## src/rtl/bitread_pkg.sv

```systemverilog
// bitread_pkg: shared types/constants for the bit-read
// driver and the arbiter-side checks.
package bitread_pkg;

  typedef enum logic [1:0] {
    IDLE,
    WAIT_ACK,
    HOLDOFF
  } bitread_state_t;

  localparam int BITREAD_ADDR_W = 16;

  // Cycles the arbiter keeps its selector live after release
  localparam int BITREAD_HOLDOFF_CYCLES = 2;
  localparam int BITREAD_HOLD_W =
    $clog2(BITREAD_HOLDOFF_CYCLES + 1);

endpackage

```

## src/rtl/bitread_timeout_counter.sv

```systemverilog
// bitread_timeout_counter: wait-for-ack cycle counter.
// Ports: CLK, RST, clear, enable -> terminal (count==LIMIT-1).
module bitread_timeout_counter #(
  parameter int WIDTH = 16,
  parameter int LIMIT = 255
) (
  input  logic CLK,
  input  logic RST,
  input  logic clear,
  input  logic enable,
  output logic terminal
);

  logic [WIDTH-1:0] count;

  always_ff @(posedge CLK) begin
    if (RST) begin
      count <= '0;
    end else if (clear) begin
      count <= '0;
    end else if (enable) begin
      count <= count + 1'b1;
    end
  end

  assign terminal = (count == WIDTH'(LIMIT - 1));

endmodule

```

## src/rtl/bitread_driver.sv

```systemverilog
// bitread_driver: per-core single-bit read requester in front
// of the bit-read arbiter. Core side: REQ/ADDR/READY in,
// VALID/DATA/ERR out. Arbiter side: READ_REQUEST/ARB_ADDR out,
// ARB_ACK/ARB_DATA in. Optional wait-for-ack timeout under
// macro BITREAD_DRIVER_TIMEOUT_EN (ERR tied 0 without it).
module bitread_driver
  import bitread_pkg::*;
#(
  parameter int ADDR_W         = BITREAD_ADDR_W,
  parameter int TIMEOUT_CYCLES = 255
) (
  input  logic              CLK,
  input  logic              RST,
  input  logic              READDRIVER_CORE_REQ,
  input  logic [ADDR_W-1:0] READDRIVER_CORE_ADDR,
  output logic              READDRIVER_CORE_READY,
  output logic              READDRIVER_CORE_VALID,
  output logic              READDRIVER_CORE_DATA,
  output logic              READDRIVER_CORE_ERR,
  output logic              READDRIVER_READ_REQUEST,
  output logic [ADDR_W-1:0] READDRIVER_ARB_ADDR,
  input  logic              READDRIVER_ARB_ACK,
  input  logic              READDRIVER_ARB_DATA
);

  if (TIMEOUT_CYCLES < 2 || TIMEOUT_CYCLES > 65535)
  begin : g_bad_timeout
    $error("TIMEOUT_CYCLES out of range 2..65535");
  end

  bitread_state_t              state;
  logic [BITREAD_HOLD_W-1:0]   hold_cnt;
  logic                        to_hit;

`ifdef BITREAD_DRIVER_TIMEOUT_EN
  logic accept;
  logic wait_en;

  assign accept  = (state == IDLE) &&
                   READDRIVER_CORE_REQ;
  assign wait_en = (state == WAIT_ACK) &&
                   !READDRIVER_ARB_ACK;

  bitread_timeout_counter #(
    .WIDTH (16),
    .LIMIT (TIMEOUT_CYCLES)
  ) u_timeout (
    .CLK      (CLK),
    .RST      (RST),
    .clear    (accept),
    .enable   (wait_en),
    .terminal (to_hit)
  );
`else
  assign to_hit = 1'b0;
`endif

  always_ff @(posedge CLK) begin
    if (RST) begin
      state                   <= IDLE;
      hold_cnt                <= '0;
      READDRIVER_CORE_READY   <= 1'b1;
      READDRIVER_CORE_VALID   <= 1'b0;
      READDRIVER_CORE_DATA    <= 1'b0;
      READDRIVER_CORE_ERR     <= 1'b0;
      READDRIVER_READ_REQUEST <= 1'b0;
      READDRIVER_ARB_ADDR     <= '0;
    end else begin
      READDRIVER_CORE_VALID <= 1'b0;
      unique case (state)
        IDLE: begin
          if (READDRIVER_CORE_REQ) begin
            READDRIVER_ARB_ADDR     <= READDRIVER_CORE_ADDR;
            READDRIVER_READ_REQUEST <= 1'b1;
            READDRIVER_CORE_READY   <= 1'b0;
            state                   <= WAIT_ACK;
          end
        end
        WAIT_ACK: begin
          // ACK takes priority over a same-cycle timeout
          if (READDRIVER_ARB_ACK) begin
            READDRIVER_CORE_DATA    <= READDRIVER_ARB_DATA;
            READDRIVER_CORE_ERR     <= 1'b0;
            READDRIVER_CORE_VALID   <= 1'b1;
            READDRIVER_READ_REQUEST <= 1'b0;
            hold_cnt <=
              BITREAD_HOLD_W'(BITREAD_HOLDOFF_CYCLES);
            state    <= HOLDOFF;
          end else if (to_hit) begin
            READDRIVER_CORE_DATA    <= 1'b0;
            READDRIVER_CORE_ERR     <= 1'b1;
            READDRIVER_CORE_VALID   <= 1'b1;
            READDRIVER_READ_REQUEST <= 1'b0;
            hold_cnt <=
              BITREAD_HOLD_W'(BITREAD_HOLDOFF_CYCLES);
            state    <= HOLDOFF;
          end
        end
        HOLDOFF: begin
          // Arbiter may still drive stale ACK and address
          // selection here; ACK ignored, ARB_ADDR frozen.
          hold_cnt <= hold_cnt - 1'b1;
          if (hold_cnt == BITREAD_HOLD_W'(1)) begin
            state                 <= IDLE;
            READDRIVER_CORE_READY <= 1'b1;
          end
        end
        default: begin
          state <= IDLE;
        end
      endcase
    end
  end

endmodule

```

## config.mk

```make
export PLATFORM = asap7
export DESIGN_NAME = bitread_driver
export DESIGN_NICKNAME = d
export VERILOG_FILES = /design/src/rtl/bitread_pkg.sv /design/src/rtl/bitread_timeout_counter.sv /design/src/rtl/bitread_driver.sv
export SDC_FILE = /design/constraint.sdc
export NUM_CORES = 1
export LEC_CHECK = 0
export ABC_AREA = 1
export BUFFER_PORTS_ARGS = -buffer_cell BUFx2_ASAP7_75t_R
export CAP_MARGIN = 0
export CORE_MARGIN = 1.2
export CORE_UTILIZATION = 55
export CORNER = BC
export CTS_BUF_LIST = BUFx16f_ASAP7_75t_R
export CTS_CLUSTER_SIZE = 24
export DETAILED_ROUTE_END_ITERATION = 8
export PLACE_DENSITY = 0.89
export SYNTH_ARGS = -nofsm -noshare
export SYNTH_HDL_FRONTEND = slang
export SYNTH_SLANG_ARGS = --single-unit
```

## constraint.sdc

```tcl
# times in ps, capacitances in fF
create_clock -name CLK -period 380 [get_ports CLK]
set_input_delay 38 -clock CLK [delete_from_list [all_inputs] [get_ports CLK]]
set_output_delay 38 -clock CLK [all_outputs]
set_load 1 [all_outputs]
```

After elaboration in Yosys (flattened, before gate mapping)
Cells that the tools add are included.
{"block": "totals", "wordCells": 40, "input_bits": 21, "register_bits": 25, "output_inout_bits": 21}
{"block": "op_classes", "bitwise": 1, "mux": 13, "eq_ne": 6, "n_addsub": 1, "n_reduce_logical": 11}
{"cell": "3-bit AND reduction", "count": 3}
{"cell": "1-bit 2-to-1 mux", "count": 6}
{"cell": "2-bit 2-to-1 mux", "count": 3}
{"cell": "2-bit != test, second input constant", "count": 3}
{"cell": "2-bit case mux with 3 select lines", "count": 1}
{"cell": "2-bit AND reduction", "count": 3}
{"cell": "2-bit nonzero test", "count": 3}
{"cell": "2-bit by 1-bit equality test with 1-bit output, second input constant", "count": 2}
{"cell": "1-bit case mux with 2 select lines", "count": 2}
{"cell": "2-bit case mux with 2 select lines", "count": 1}
{"cell": "2-bit equality test, second input constant", "count": 1}
{"cell": "2-bit logical NOT", "count": 1}
{"cell": "2-bit OR reduction", "count": 1}
{"cell": "2-bit by 1-bit subtractor with 2-bit output, second input constant", "count": 1}
{"cell": "1-bit NOT", "count": 1}

Logic depth before layout (Yosys ltp)
Gate-level depths: netlist of run 1.
{"block": "depth", "depth_word": 3, "mapped_depth": 5, "mapped_depth_nobuf": 5}

Worst setup path before layout of run 1
OpenSTA, ideal clock, no wires.
{"block": "synth_path", "path_type": "register to register", "from": "register state[0]", "to": "register READDRIVER_ARB_ADDR[15]", "period_less_slack_ps": 133.6, "required_ps": 364.7, "path_stages_with_launch": 5, "setup_ps": 15.3, "arrival_ps": 118.3, "path_slack_ps": 246.4, "n_path_buf": 1, "cell_sequence": "DFFHQNx1 > NAND3x2 > BUFx6f > OAI21x1 > NOR2x2"}
{"block": "synth_between", "elab_chain_cells": 2}
{"element": "start, declared", "line": "bitread_driver.sv:31", "rtl": "bitread_state_t state;"}
{"element": "start signal, assigned", "line": "bitread_driver.sv:60", "rtl": "state <= IDLE;"}
{"element": "start signal, assigned", "line": "bitread_driver.sv:76", "rtl": "state <= WAIT_ACK;"}
{"element": "start signal, assigned", "line": "bitread_driver.sv:88", "rtl": "state <= HOLDOFF;"}
{"element": "2-bit logical NOT", "line": "bitread_driver.sv:70", "rtl": "unique case (state)"}
{"element": "2-bit AND reduction (no source line)"}
{"element": "end signal, assigned", "line": "bitread_driver.sv:67", "rtl": "READDRIVER_ARB_ADDR <= '0;"}
{"element": "end signal, assigned", "line": "bitread_driver.sv:73", "rtl": "READDRIVER_ARB_ADDR <= READDRIVER_CORE_ADDR;"}
{"element": "end, declared", "line": "bitread_driver.sv:21", "rtl": "output logic [ADDR_W-1:0] READDRIVER_ARB_ADDR,"}
Every way passes these cells.
A chain may end at the register's enable or synchronous reset.

Final worst setup path of run 1
{"block": "layout_path", "from": "register state[1]", "to": "register READDRIVER_ARB_ADDR[9]"}
The elaborated chain is that of the path after synthesis.

==> metrics.md, run 1 <==
| Metric | Value |
|---|---|
| Status | `finished clean` |
| Clock Tree Root | `BUFx16f` |
| Mapped cell area | `17.61 um2` |
| Reg2Reg Setup Slack | `220 ps` |
| Final WS setup | `220.5 ps` |
| Leak | `12.84 nW` |
| First-pass GRT wire length | `469 um` |
| Iteration count of the initial detailed-routing pass | `2` |
| Die height | `roughly 8 um` |
| Total wire length | `274 um` |
| Core area | `just over 30 um2` |
| CTS tree | `built` |
| Synthesized net count | `154` |
| CTS resizes | `0` |
| Seq/Total Area, Yosys | `39.74%` |
| Fin util | `71.88%` |
| # IOs | `42` |
| Die area | `64.93 um2` |
| Place WS | `about 220 ps` |
| Fin crit share | `about two fifths` |
| Worst hold slack | `around 25 ps` |
| Crit Path Max Fanout | `34` |
| DRC viols | `0` |
| Worst rel slew slack | `63.33%` |
| Clock latency on the worst-skew pair | `28 ps` |
| Layout fillers | `around 160` |
| Max-slew violations | `0` |
| Most common cell after layout, fill and taps aside | `BUFx2` |
| Design Area, Final | `21.80 um2` |
| Max Clock Skew | `0.6874 ps` |
| Worst path required time | `399 ps` |
| CP Class | `flip-flop to flip-flop` |
| Avg WL per Cell | `1.299 um` |
| Diode count | `0` |
| CTS Hold Bufs | `0` |
| Final setup viols | `0` |
| Via count | `roughly 1,000` |
| Htree depth | `1` |
| CP Launch Type | `flip-flop` |
| Synthesis warning total | `1` |
| Unique masters post-synth | `20` |
| Area grow syn2layout | `23.76%` |
| DIE WIDTH | `8.058 um` |
| Number of global-route vias before repair | `1,102` |
| Minimum clock period | `between 150 and 200 ps` |
| Clk sinks | `24` |
| # rows | `20` |
| Final GP Congestion | `0.4651` |
| Number of routed nets with antenna violations | `0` |
| Clk buf depth | `2` |
| Synth Area per Inst | `0.1324 um2` |
| Highest Clock Rate | `6268 MHz` |
| Initial DRC count | `41` |
| Vias/cell | `4.967` |
| Final count of hold timing violations | `0` |
| Area after DPL | `20.78 um2` |
| Largest net degree at the start of global routing | `35` |
| Hpwl dp | `229.9 um` |
| Max-cap viol count | `0` |
| Worst vdd ir | `0.01028 V` |
| WP data arrival | `179 ps` |
| Layout cell share with drive strength beyond 1 | `roughly 47%` |
| Worst min path class | `input port to flip-flop` |
| Starting density of the core | `58.08%` |
| Global route overflow | `0` |
| Commonest cells after routing, fill and taps aside | `40 x BUFx2, 24 x DFFHQNx1, 23 x INVx1` |
| RSZ-0062 raised after global routing | `false` |
| CP Capture Type | `flip-flop` |
| Postcts setup bufs | `0` |
| Clk pin slew, worst setup/hold paths | `9 ps` |
| Gr usage total | `5.358%` |
| Slew @ Worst Pin | `about 120 ps` |
| Setup TNS | `0 ps` |
| FF+latch count, synth | `24` |
| Nets | `193` |
| Cells after synthesis | `around 130` |
| Total CTS buffers | `3` |
| Port Buffer Count | `40` |
| Power density cells | `13,080 nW/um2` |
## worst paths after layout
check / to / cells past startpoint / from
worst min-delay path: READDRIVER_CORE_DATA / 3 / READDRIVER_ARB_DATA
worst max register to register: READDRIVER_ARB_ADDR[9] / 3 / state[1]
worst min register to register: READDRIVER_CORE_READY / 1 / READDRIVER_CORE_READY
worst max-delay path: READDRIVER_ARB_ADDR[9] / 3 / state[1]
## cell type report
cell class,instances,area (um2),share of cell area [%]
Clock buffer,3,0.9623,4.415
Tie cell,1,0.04374,0.2007
Inverter,27,1.298,5.953
Sequential cell,24,6.998,32.11
Timing Repair Buffer,40,2.916,13.38
Tap cell,40,1.166,5.351
Clock inverter,1,0.05832,0.2676
Multi-Input combinational cell,75,8.354,38.33
## power breakdown
part / internal [mW] / total, mW / switching, mW
Clock: 0.0730 / 0.109 / 0.0358
Combinational: 0.0299 / 0.0630 / 0.0331
Sequential: 0.107 / 0.113 / 0.00582
## synth_stat cells
| cell type | count | share of area (%) |
|---|---|---|
| INVx3 | 1 | 0.41 |
| AND2x4 | 2 | 1.7 |
| OAI21x1 | 20 | 13 |
| BUFx6f | 4 | 3.3 |
| DFFHQNx1 | 24 | 40 |
| BUFx2 | 1 | 0.41 |
| AO21x1 | 1 | 0.50 |
| NOR2x1 | 13 | 6.5 |
| INVx1 | 23 | 5.7 |
| INVx2 | 2 | 0.66 |
| NAND2x1 | 5 | 2.5 |
| BUFx12f | 1 | 1.5 |
| OA21x2 | 1 | 0.58 |
| NOR2x2 | 12 | 9.9 |
| NAND2x2 | 1 | 0.83 |
| TIELOx1 | 1 | 0.25 |
| INVx5 | 1 | 0.58 |
| AND2x2 | 15 | 7.5 |
| AOI21x1 | 4 | 2.6 |
| NAND3x2 | 1 | 1.7 |
## flip-flops by register name, indices dropped and copies added, names as in the netlist
signal,flops
READDRIVER_ARB_ADDR,16
READDRIVER_CORE_DATA,1
READDRIVER_CORE_READY,1
READDRIVER_CORE_VALID,1
READDRIVER_READ_REQUEST,1
hold_cnt,2
state,2
## stage by stage
stage / cells / total power [mW]
after floorplan: 133 / 0.1662
after global placement: 207 / 0.1777
after detailed placement: 207 / 0.1791
after CTS: 211 / 0.2865
after global routing: 211 / 0.2920
final: 211 / 0.2851
## critical path, stage by stage, from the launching register on
cell	delay (ps)
DFFHQNx1	55
NAND3x2	49
AND2x2	35
NOR2x2	7
## kinds of logic (layout without fill, tap and decap cells)
kind of cell	after synthesis	after routing	synth area share, %
other	1	1	0.2483
buffers and inverters	33	71	12.58
and+or+nand+nor	49	49	30.46
DFF	24	24	39.74
AOI/OAI and AO/OA	26	26	16.97
## metal layers
metal  wire length, um  track usage [%]  up-vias
M1                   -                -      465
M2                 115            12.07      512
M3                 120            9.571       50
M4                  21            2.418       21
M5                  17            2.349        0
M6                   0                0        0
M7                   0                0        -
(Power assumes the default switching activity.)
==> run 2, diff against run 1 <==
Settings changed: CORE_UTILIZATION 55 to 47, PLACE_DENSITY 0.89 to 0.81.
Clock period 380 ps to 140 ps, I/O delays scaled along.
==> run 2 against run 1 <==
Final cell count is 3.3% higher. Setup slack worse by 210 ps. Register-to-register slack worse by 210 ps. Clock-buffer cell count stayed put. Global-route usage hardly changed. Non-clock buffer count is 4 higher. First-iteration DRC count is 83% lower. Sequential share of layout area is 0.67 points lower. Clock power grew to 2.6 times the previous value. Design area is 2.3% higher. Sequential power grew to 2.7 times the previous value. Critical path type unchanged.
==> metrics.md, run 2 (synthesis results as in run 1) <==
| Metric | Value |
|---|---|
| Number of routed nets with antenna violations | `0 (unchanged)` |
| Vias/cell | `4.917 (-0.99%)` |
| Commonest cells after routing, fill and taps aside | `42 x BUFx2, 23 x DFFHQNx1, 23 x INVx1` |
| Leak | `13.25 nW (+3.2%)` |
| Delay-heaviest family, CP | `flip-flops` |
| Clk sinks | `24 (unchanged)` |
| Hpwl dp | `240.8 um (+4.7%)` |
| Max FFs per register | `16 (unchanged)` |
| Max-cap viol count | `0 (unchanged)` |
| Power density cells | `34,590 nW/um2 (+160%)` |
| Clk buf depth | `2 (unchanged)` |
| Gr usage total | `5.367% (+0.0085 points)` |
| Worst rel slew slack | `84.89% (+22 points)` |
| Largest registers | `READDRIVER_ARB_ADDR: 16 flops, hold_cnt: 2 flops, state: 2 flops` |
| Largest register by flop count | `READDRIVER_ARB_ADDR` |
| Routing usage on M2 | `10.77% (-1.3 points)` |
| CP Launch Type | `flip-flop` |
| Starting density of the core | `49.03% (-9.1 points)` |
| Max-slew violations | `0 (unchanged)` |
| CP bufs+invs | `1 (+1)` |
| Layout fillers | `200 (+27%)` |
| Clk pin slew, worst setup/hold paths | `9 ps (about the same)` |
| Worst path required time | `164 ps (-235 ps)` |
| DRC viols | `0 (unchanged)` |
| Global route overflow | `0 (unchanged)` |
| Max Clock Skew | `1.311 ps (+0.6238 ps)` |
| Clock Power Share | `37.3% (-0.9 points)` |
| Core area | `35.93 um2 (+18%)` |
| Net switching power | `198.8 uW (+170%)` |
| Minimum clock period | `131.9 ps (-27.67 ps)` |
| CP Class | `flip-flop to flip-flop` |
| Htree depth | `1 (unchanged)` |
| Die height | `8.521 um (+5.7%)` |
| Final count of hold timing violations | `0 (unchanged)` |
| Switching Share | `25.77% (-0.45 points)` |
| Worst min path class | `input port to flip-flop` |
| Postcts setup bufs | `0 (unchanged)` |
| Highest Clock Rate | `7583 MHz (+21%)` |
| Setup TNS | `0 ps (unchanged)` |
| Port Buffer Count | `40 (unchanged)` |
| Flop pwr share | `39.9% (+0.2 points)` |
| Clock Tree Root | `BUFx16f` |
| Worst hold slack | `0.01096 ps (-24.57 ps)` |
| Die area | `72.61 um2 (+12%)` |
| Final GP Congestion | `0.4925 (+5.9%)` |
| Clock latency on the worst-skew pair | `29 ps (about the same)` |
| Total wire length | `285 um (+4.0%)` |
| Global route hottest layer | `M2` |
| First-pass GRT wire length | `483 um (+3.0%)` |
| Slew @ Worst Pin | `48.34 ps (-69.00 ps)` |
| Peak per-stage delay on the critical path | `53 ps (-2 ps)` |
| Fin crit share | `94.19% (+52 points)` |
| Nets | `197 (+2.1%)` |
| Crit Path Max Fanout | `17 (-50%)` |
| Status | `finished clean` |
| # rows | `22 (+10%)` |
| Worst vdd ir | `0.01161 V (+13%)` |
| Diode count | `0 (unchanged)` |
| CTS tree | `built` |
| Largest net degree at the start of global routing | `20 (-43%)` |
| Number of global-route vias before repair | `1,135 (+3.0%)` |
| GR Util M3 | `10.17% (+0.60 points)` |
| Worst-path cell chain | `NAND3x2 > BUFx6f > AND2x2 > NOR2x2` |
| Combinational Power Share | `22.9% (+0.8 points)` |
| RSZ-0062 raised after global routing | `false` |
| Avg WL per Cell | `1.307 um (+0.67%)` |
| Most common cell after layout, fill and taps aside | `BUFx2` |
| M4 usage | `2.877% (+0.46 points)` |
| Cell internal pwr | `572.7 uW (+170%)` |
| Total CTS buffers | `3 (unchanged)` |
| Via count | `1,072 (+2.3%)` |
| Area of the multi-input gates | `8.354 um2 (unchanged)` |
| Area grow syn2layout | `26.65%` |
| Register area | `7.013 um2 (+0.21%)` |
| Final setup viols | `0 (unchanged)` |
| CP Capture Type | `flip-flop` |
| WP data arrival | `156 ps (-23 ps)` |
| Layout cell share with drive strength beyond 1 | `48.28% (+1.5 points)` |
| Initial DRC count | `7 (-83%)` |
| Iteration count of the initial detailed-routing pass | `2 (unchanged)` |
| DIE WIDTH | `8.521 um (+5.7%)` |
| # IOs | `42 (unchanged)` |
| Crit-path slowest cell | `DFFHQNx1` |
[run 2: changes by cell type in the layout (fill, tap and decap cells not counted), sizes merged]
cell  delta
BUF      +4
INV      -1
[run 2: tightest hold or removal path, delay by kind of cell]
kind	cells	cell delay, ps
AO/OA/AOI/OAI	1	8
AND/OR/NAND/NOR	1	7
buffers and inverters	1	11
[run 2: area by class of cell]
type	count	share of cell area (%)
Timing Repair Buffer	44	15.03
Sequential cell	24	31.44
Multi-Input combinational cell	75	37.45
Tie cell	1	0.1961
Inverter	27	5.817
Tap cell	44	5.752
Clock buffer	3	4.314
[run 2: power groups by stage]
| stage | registers, mW | clock network, mW | logic (mW) |
|---|---|---|---|
| 5_1_grt | 0.308 | 0.297 | 0.186 |
| 6_report | 0.307 | 0.288 | 0.176 |
| 4_1_cts | 0.308 | 0.289 | 0.177 |
| 3_5_place_dp | 0.313 | 0 | 0.177 |
| 2_1_floorplan | 0.312 | 0 | 0.139 |
| 3_3_place_gp | 0.313 | 0 | 0.174 |
[run 2: final timing paths]
check | startpoint | end | slack, ps | cells past startpoint
min reg2reg | READDRIVER_CORE_READY | READDRIVER_CORE_READY | 35 | 1
min | READDRIVER_CORE_ADDR[5] | READDRIVER_ARB_ADDR[5] | 0.01 | 3
max reg2reg | state[0] | READDRIVER_ARB_ADDR[0] | 8 | 4
max | state[0] | READDRIVER_ARB_ADDR[0] | 8 | 4
[run 2: through the flow]
stage	cell area, um2	setup slack (ps)	std cells	util (%)	power (mW)
2_1_floorplan	17.61	6.363	133	-	0.4511
3_3_place_gp	21.18	6.792	213	58.97	0.4868
3_5_place_dp	21.18	6.000	213	58.97	0.4900
4_1_cts	22.15	7.348	216	61.65	0.7740
5_1_grt	22.31	4.588	218	62.09	0.7912
6_report	22.31	8.128	218	62.09	0.7715
[run 2: what timing repair did]
action	in CTS	in global routing
setup endpoints to repair	0	1
hold buffers	0	2
hold endpoints to repair	0	2
resized for setup	0	1
[run 2: layer usage]
metal | part of all wire (%) | wire length, um | vias up
M7 | 0 | 0 | -
M3 | 44 | 126 | 56
M4 | 12 | 34 | 23
M6 | 0 | 0 | 0
M5 | 7.0 | 20 | 0
M1 | - | - | 472
M2 | 36 | 104 | 521
==> run 3, diff against run 2 <==
Settings changed: CORE_UTILIZATION 47 to 40, PLACE_DENSITY 0.81 to 0.72.
==> run 3 against run 2 <==
Setup slack worse by 1.3 ps. Register-to-register slack barely moved. Die area grew 12%. First-iteration DRC count grew to 3.7 times the previous value. Final cell count increased by 1.4%. Global-route usage shrank 0.58 points. Highest routed layer unchanged. Critical path type unchanged. Largest cell class unchanged. Clock power rose by 3%. Critical path depth did not move.
==> metrics.md, run 3 (synthesis results as in run 1) <==
| Metric | Value |
|---|---|
| Hpwl dp | `247.3 um (+2.7%)` |
| CTS tree | `built` |
| Worst rel slew slack | `85.07% (+0.18 points)` |
| Total wire length | `296 um (+3.9%)` |
| Gr usage total | `4.786% (-0.58 points)` |
| Diode count | `0 (unchanged)` |
| Largest register by flop count | `READDRIVER_ARB_ADDR` |
| Number of routed nets with antenna violations | `0 (unchanged)` |
| Largest net degree at the start of global routing | `20 (unchanged)` |
| Hold Crit Depth | `3 (unchanged)` |
| Max Clock Skew | `1.301 ps (-0.01032 ps)` |
| DIE WIDTH | `9.035 um (+6.0%)` |
| WP data arrival | `158 ps (+2 ps)` |
| CTS resizes | `0 (unchanged)` |
| Setup TNS | `0 ps (unchanged)` |
| Global route overflow | `0 (unchanged)` |
| Leak | `13.15 nW (-0.74%)` |
| Largest registers | `READDRIVER_ARB_ADDR: 16 flops, hold_cnt: 2 flops, state: 2 flops` |
| Reg2Reg Depth | `4 (unchanged)` |
| Via count | `1,058 (-1.3%)` |
| Layout cell share with drive strength beyond 1 | `47.40% (-0.88 points)` |
| Clk pin slew, worst setup/hold paths | `9 ps (about the same)` |
| Clk sinks | `24 (unchanged)` |
| Final WS setup | `6.865 ps (-1.264 ps)` |
| Vias/cell | `4.787 (-2.6%)` |
| Max FFs per register | `16 (unchanged)` |
| Commonest cells after routing, fill and taps aside | `40 x BUFx2, 24 x DFFHQNx1, 23 x INVx1` |
| DRC viols | `0 (unchanged)` |
| Hold EP | `READDRIVER_ARB_ADDR[7]` |
| Slew @ Worst Pin | `47.77 ps (-0.5704 ps)` |
| Die height | `9.035 um (+6.0%)` |
| Status | `finished clean` |
| R2r endpoint | `READDRIVER_ARB_ADDR[9]` |
| Area grow syn2layout | `26.74% (about the same)` |
| Iteration count of the initial detailed-routing pass | `2 (unchanged)` |
| WL M3 | `130 um (+3.2%)` |
| Most common cell after layout, fill and taps aside | `BUFx2` |
| CTS Hold Bufs | `0 (unchanged)` |
| Reg2Reg Setup Slack | `7 ps (about the same)` |
| Core area | `42.69 um2 (+19%)` |
| Final count of hold timing violations | `0 (unchanged)` |
| Starting density of the core | `41.26% (-7.8 points)` |
| Clock latency on the worst-skew pair | `29 ps (about the same)` |
| Postcts setup bufs | `0 (unchanged)` |
| Fin crit share | `95.10% (+0.90 points)` |
| Avg WL per Cell | `1.339 um (+2.4%)` |
| Crit Path Max Fanout | `17 (unchanged)` |
| CP Capture Type | `flip-flop` |
| Power density cells | `34,890 nW/um2 (+0.88%)` |
| # rows | `24 (+9.1%)` |
| Minimum clock period | `133.1 ps (+1.264 ps)` |
| Total CTS buffers | `3 (unchanged)` |
| RR Startpoint | `state[0]` |
| CP Launch Type | `flip-flop` |
| Min-Delay Startpoint | `READDRIVER_CORE_ADDR[7]` |
| Worst vdd ir | `0.01202 V (+3.5%)` |
| Clock Tree Root | `BUFx16f` |
| First-pass GRT wire length | `489 um (+1.2%)` |
| Max-slew violations | `0 (unchanged)` |
| Clk buf depth | `2 (unchanged)` |
| # IOs | `42 (unchanged)` |
| Final Total Pwr | `778.8 uW (+0.95%)` |
| RSZ-0062 raised after global routing | `false` |
| Initial DRC count | `26 (+19)` |
| Port Buffer Count | `40 (unchanged)` |
| DRT M2 WL | `116 um (+12%)` |
| Highest Clock Rate | `7511 MHz (-0.95%)` |
| M4 Wirelength | `32 um (-5.9%)` |
| Worst min path class | `input port to flip-flop` |
| Max-cap viol count | `0 (unchanged)` |
| Place WS | `5.018 ps (-0.9826 ps)` |
| Die area | `81.63 um2 (+12%)` |
| Nets | `195 (-1.0%)` |
| CP Class | `flip-flop to flip-flop` |
| Htree depth | `1 (unchanged)` |
| Final GP Congestion | `0.5090 (+3.4%)` |
| Worst path required time | `165 ps (about the same)` |
| Final setup viols | `0 (unchanged)` |
| Number of global-route vias before repair | `1,099 (-3.2%)` |
## run 3: cell types whose count changed in the layout (fill, tap and decap cells not counted), sizes merged
cell and change:
BUF -2, INV +1
## run 3: area by class of cell
cell class / instances / area, um2
Fill cell: 240 / 20.37
Multi-Input combinational cell: 75 / 8.354
Sequential cell: 24 / 6.998
Timing Repair Buffer: 42 / 3.208
Tap cell: 48 / 1.400
Inverter: 27 / 1.298
Clock buffer: 3 / 0.9623
Clock inverter: 1 / 0.05832
Tie cell: 1 / 0.04374
## run 3: metal layers
layer  share of wire (%)  GRT usage [%]
M2                    39          9.487
M5                   5.4          1.998
M6                     0              0
M3                    44          9.283
M7                     0              0
M4                    11          2.640
## run 3: how the worst max path moves through the flow
stage / cells past startpoint / startpoint / end / slack [ps]
CTS: 4 / state[0] / READDRIVER_ARB_ADDR[9] / 8
global placement: 5 / state[1] / READDRIVER_CORE_DATA / 7
global route: 5 / state[1] / READDRIVER_CORE_DATA / 4
finish: 4 / state[0] / READDRIVER_ARB_ADDR[9] / 7
detailed placement: 5 / state[1] / READDRIVER_CORE_DATA / 5
floorplan: 4 / state[0] / READDRIVER_ARB_ADDR[15] / 6
## run 3: stage by stage
stage	cells	utilization (%)	area, um2	hold slack [ps]
2_1_floorplan	133	-	17.61	16.67
3_5_place_dp	217	49.90	21.30	30.90
6_report	221	52.29	22.32	0.4416
3_3_place_gp	217	49.90	21.30	30.46
4_1_cts	221	52.29	22.32	0.1483
5_1_grt	221	52.29	22.32	0.8870
## run 3: power by group
| part | leakage, nW | total [mW] | switching, mW | internal (mW) |
|---|---|---|---|---|
| sequential | 3.85 | 0.308 | 0.0161 | 0.291 |
| clock | 1.01 | 0.296 | 0.0976 | 0.198 |
| combinational | 8.29 | 0.175 | 0.0912 | 0.0843 |
## run 3: critical path, cell delays in order, from the launching register on
cell,delay (ps)
DFFHQNx1,53
NAND3x2,22
BUFx6f,21
AND2x2,20
NOR2x2,8
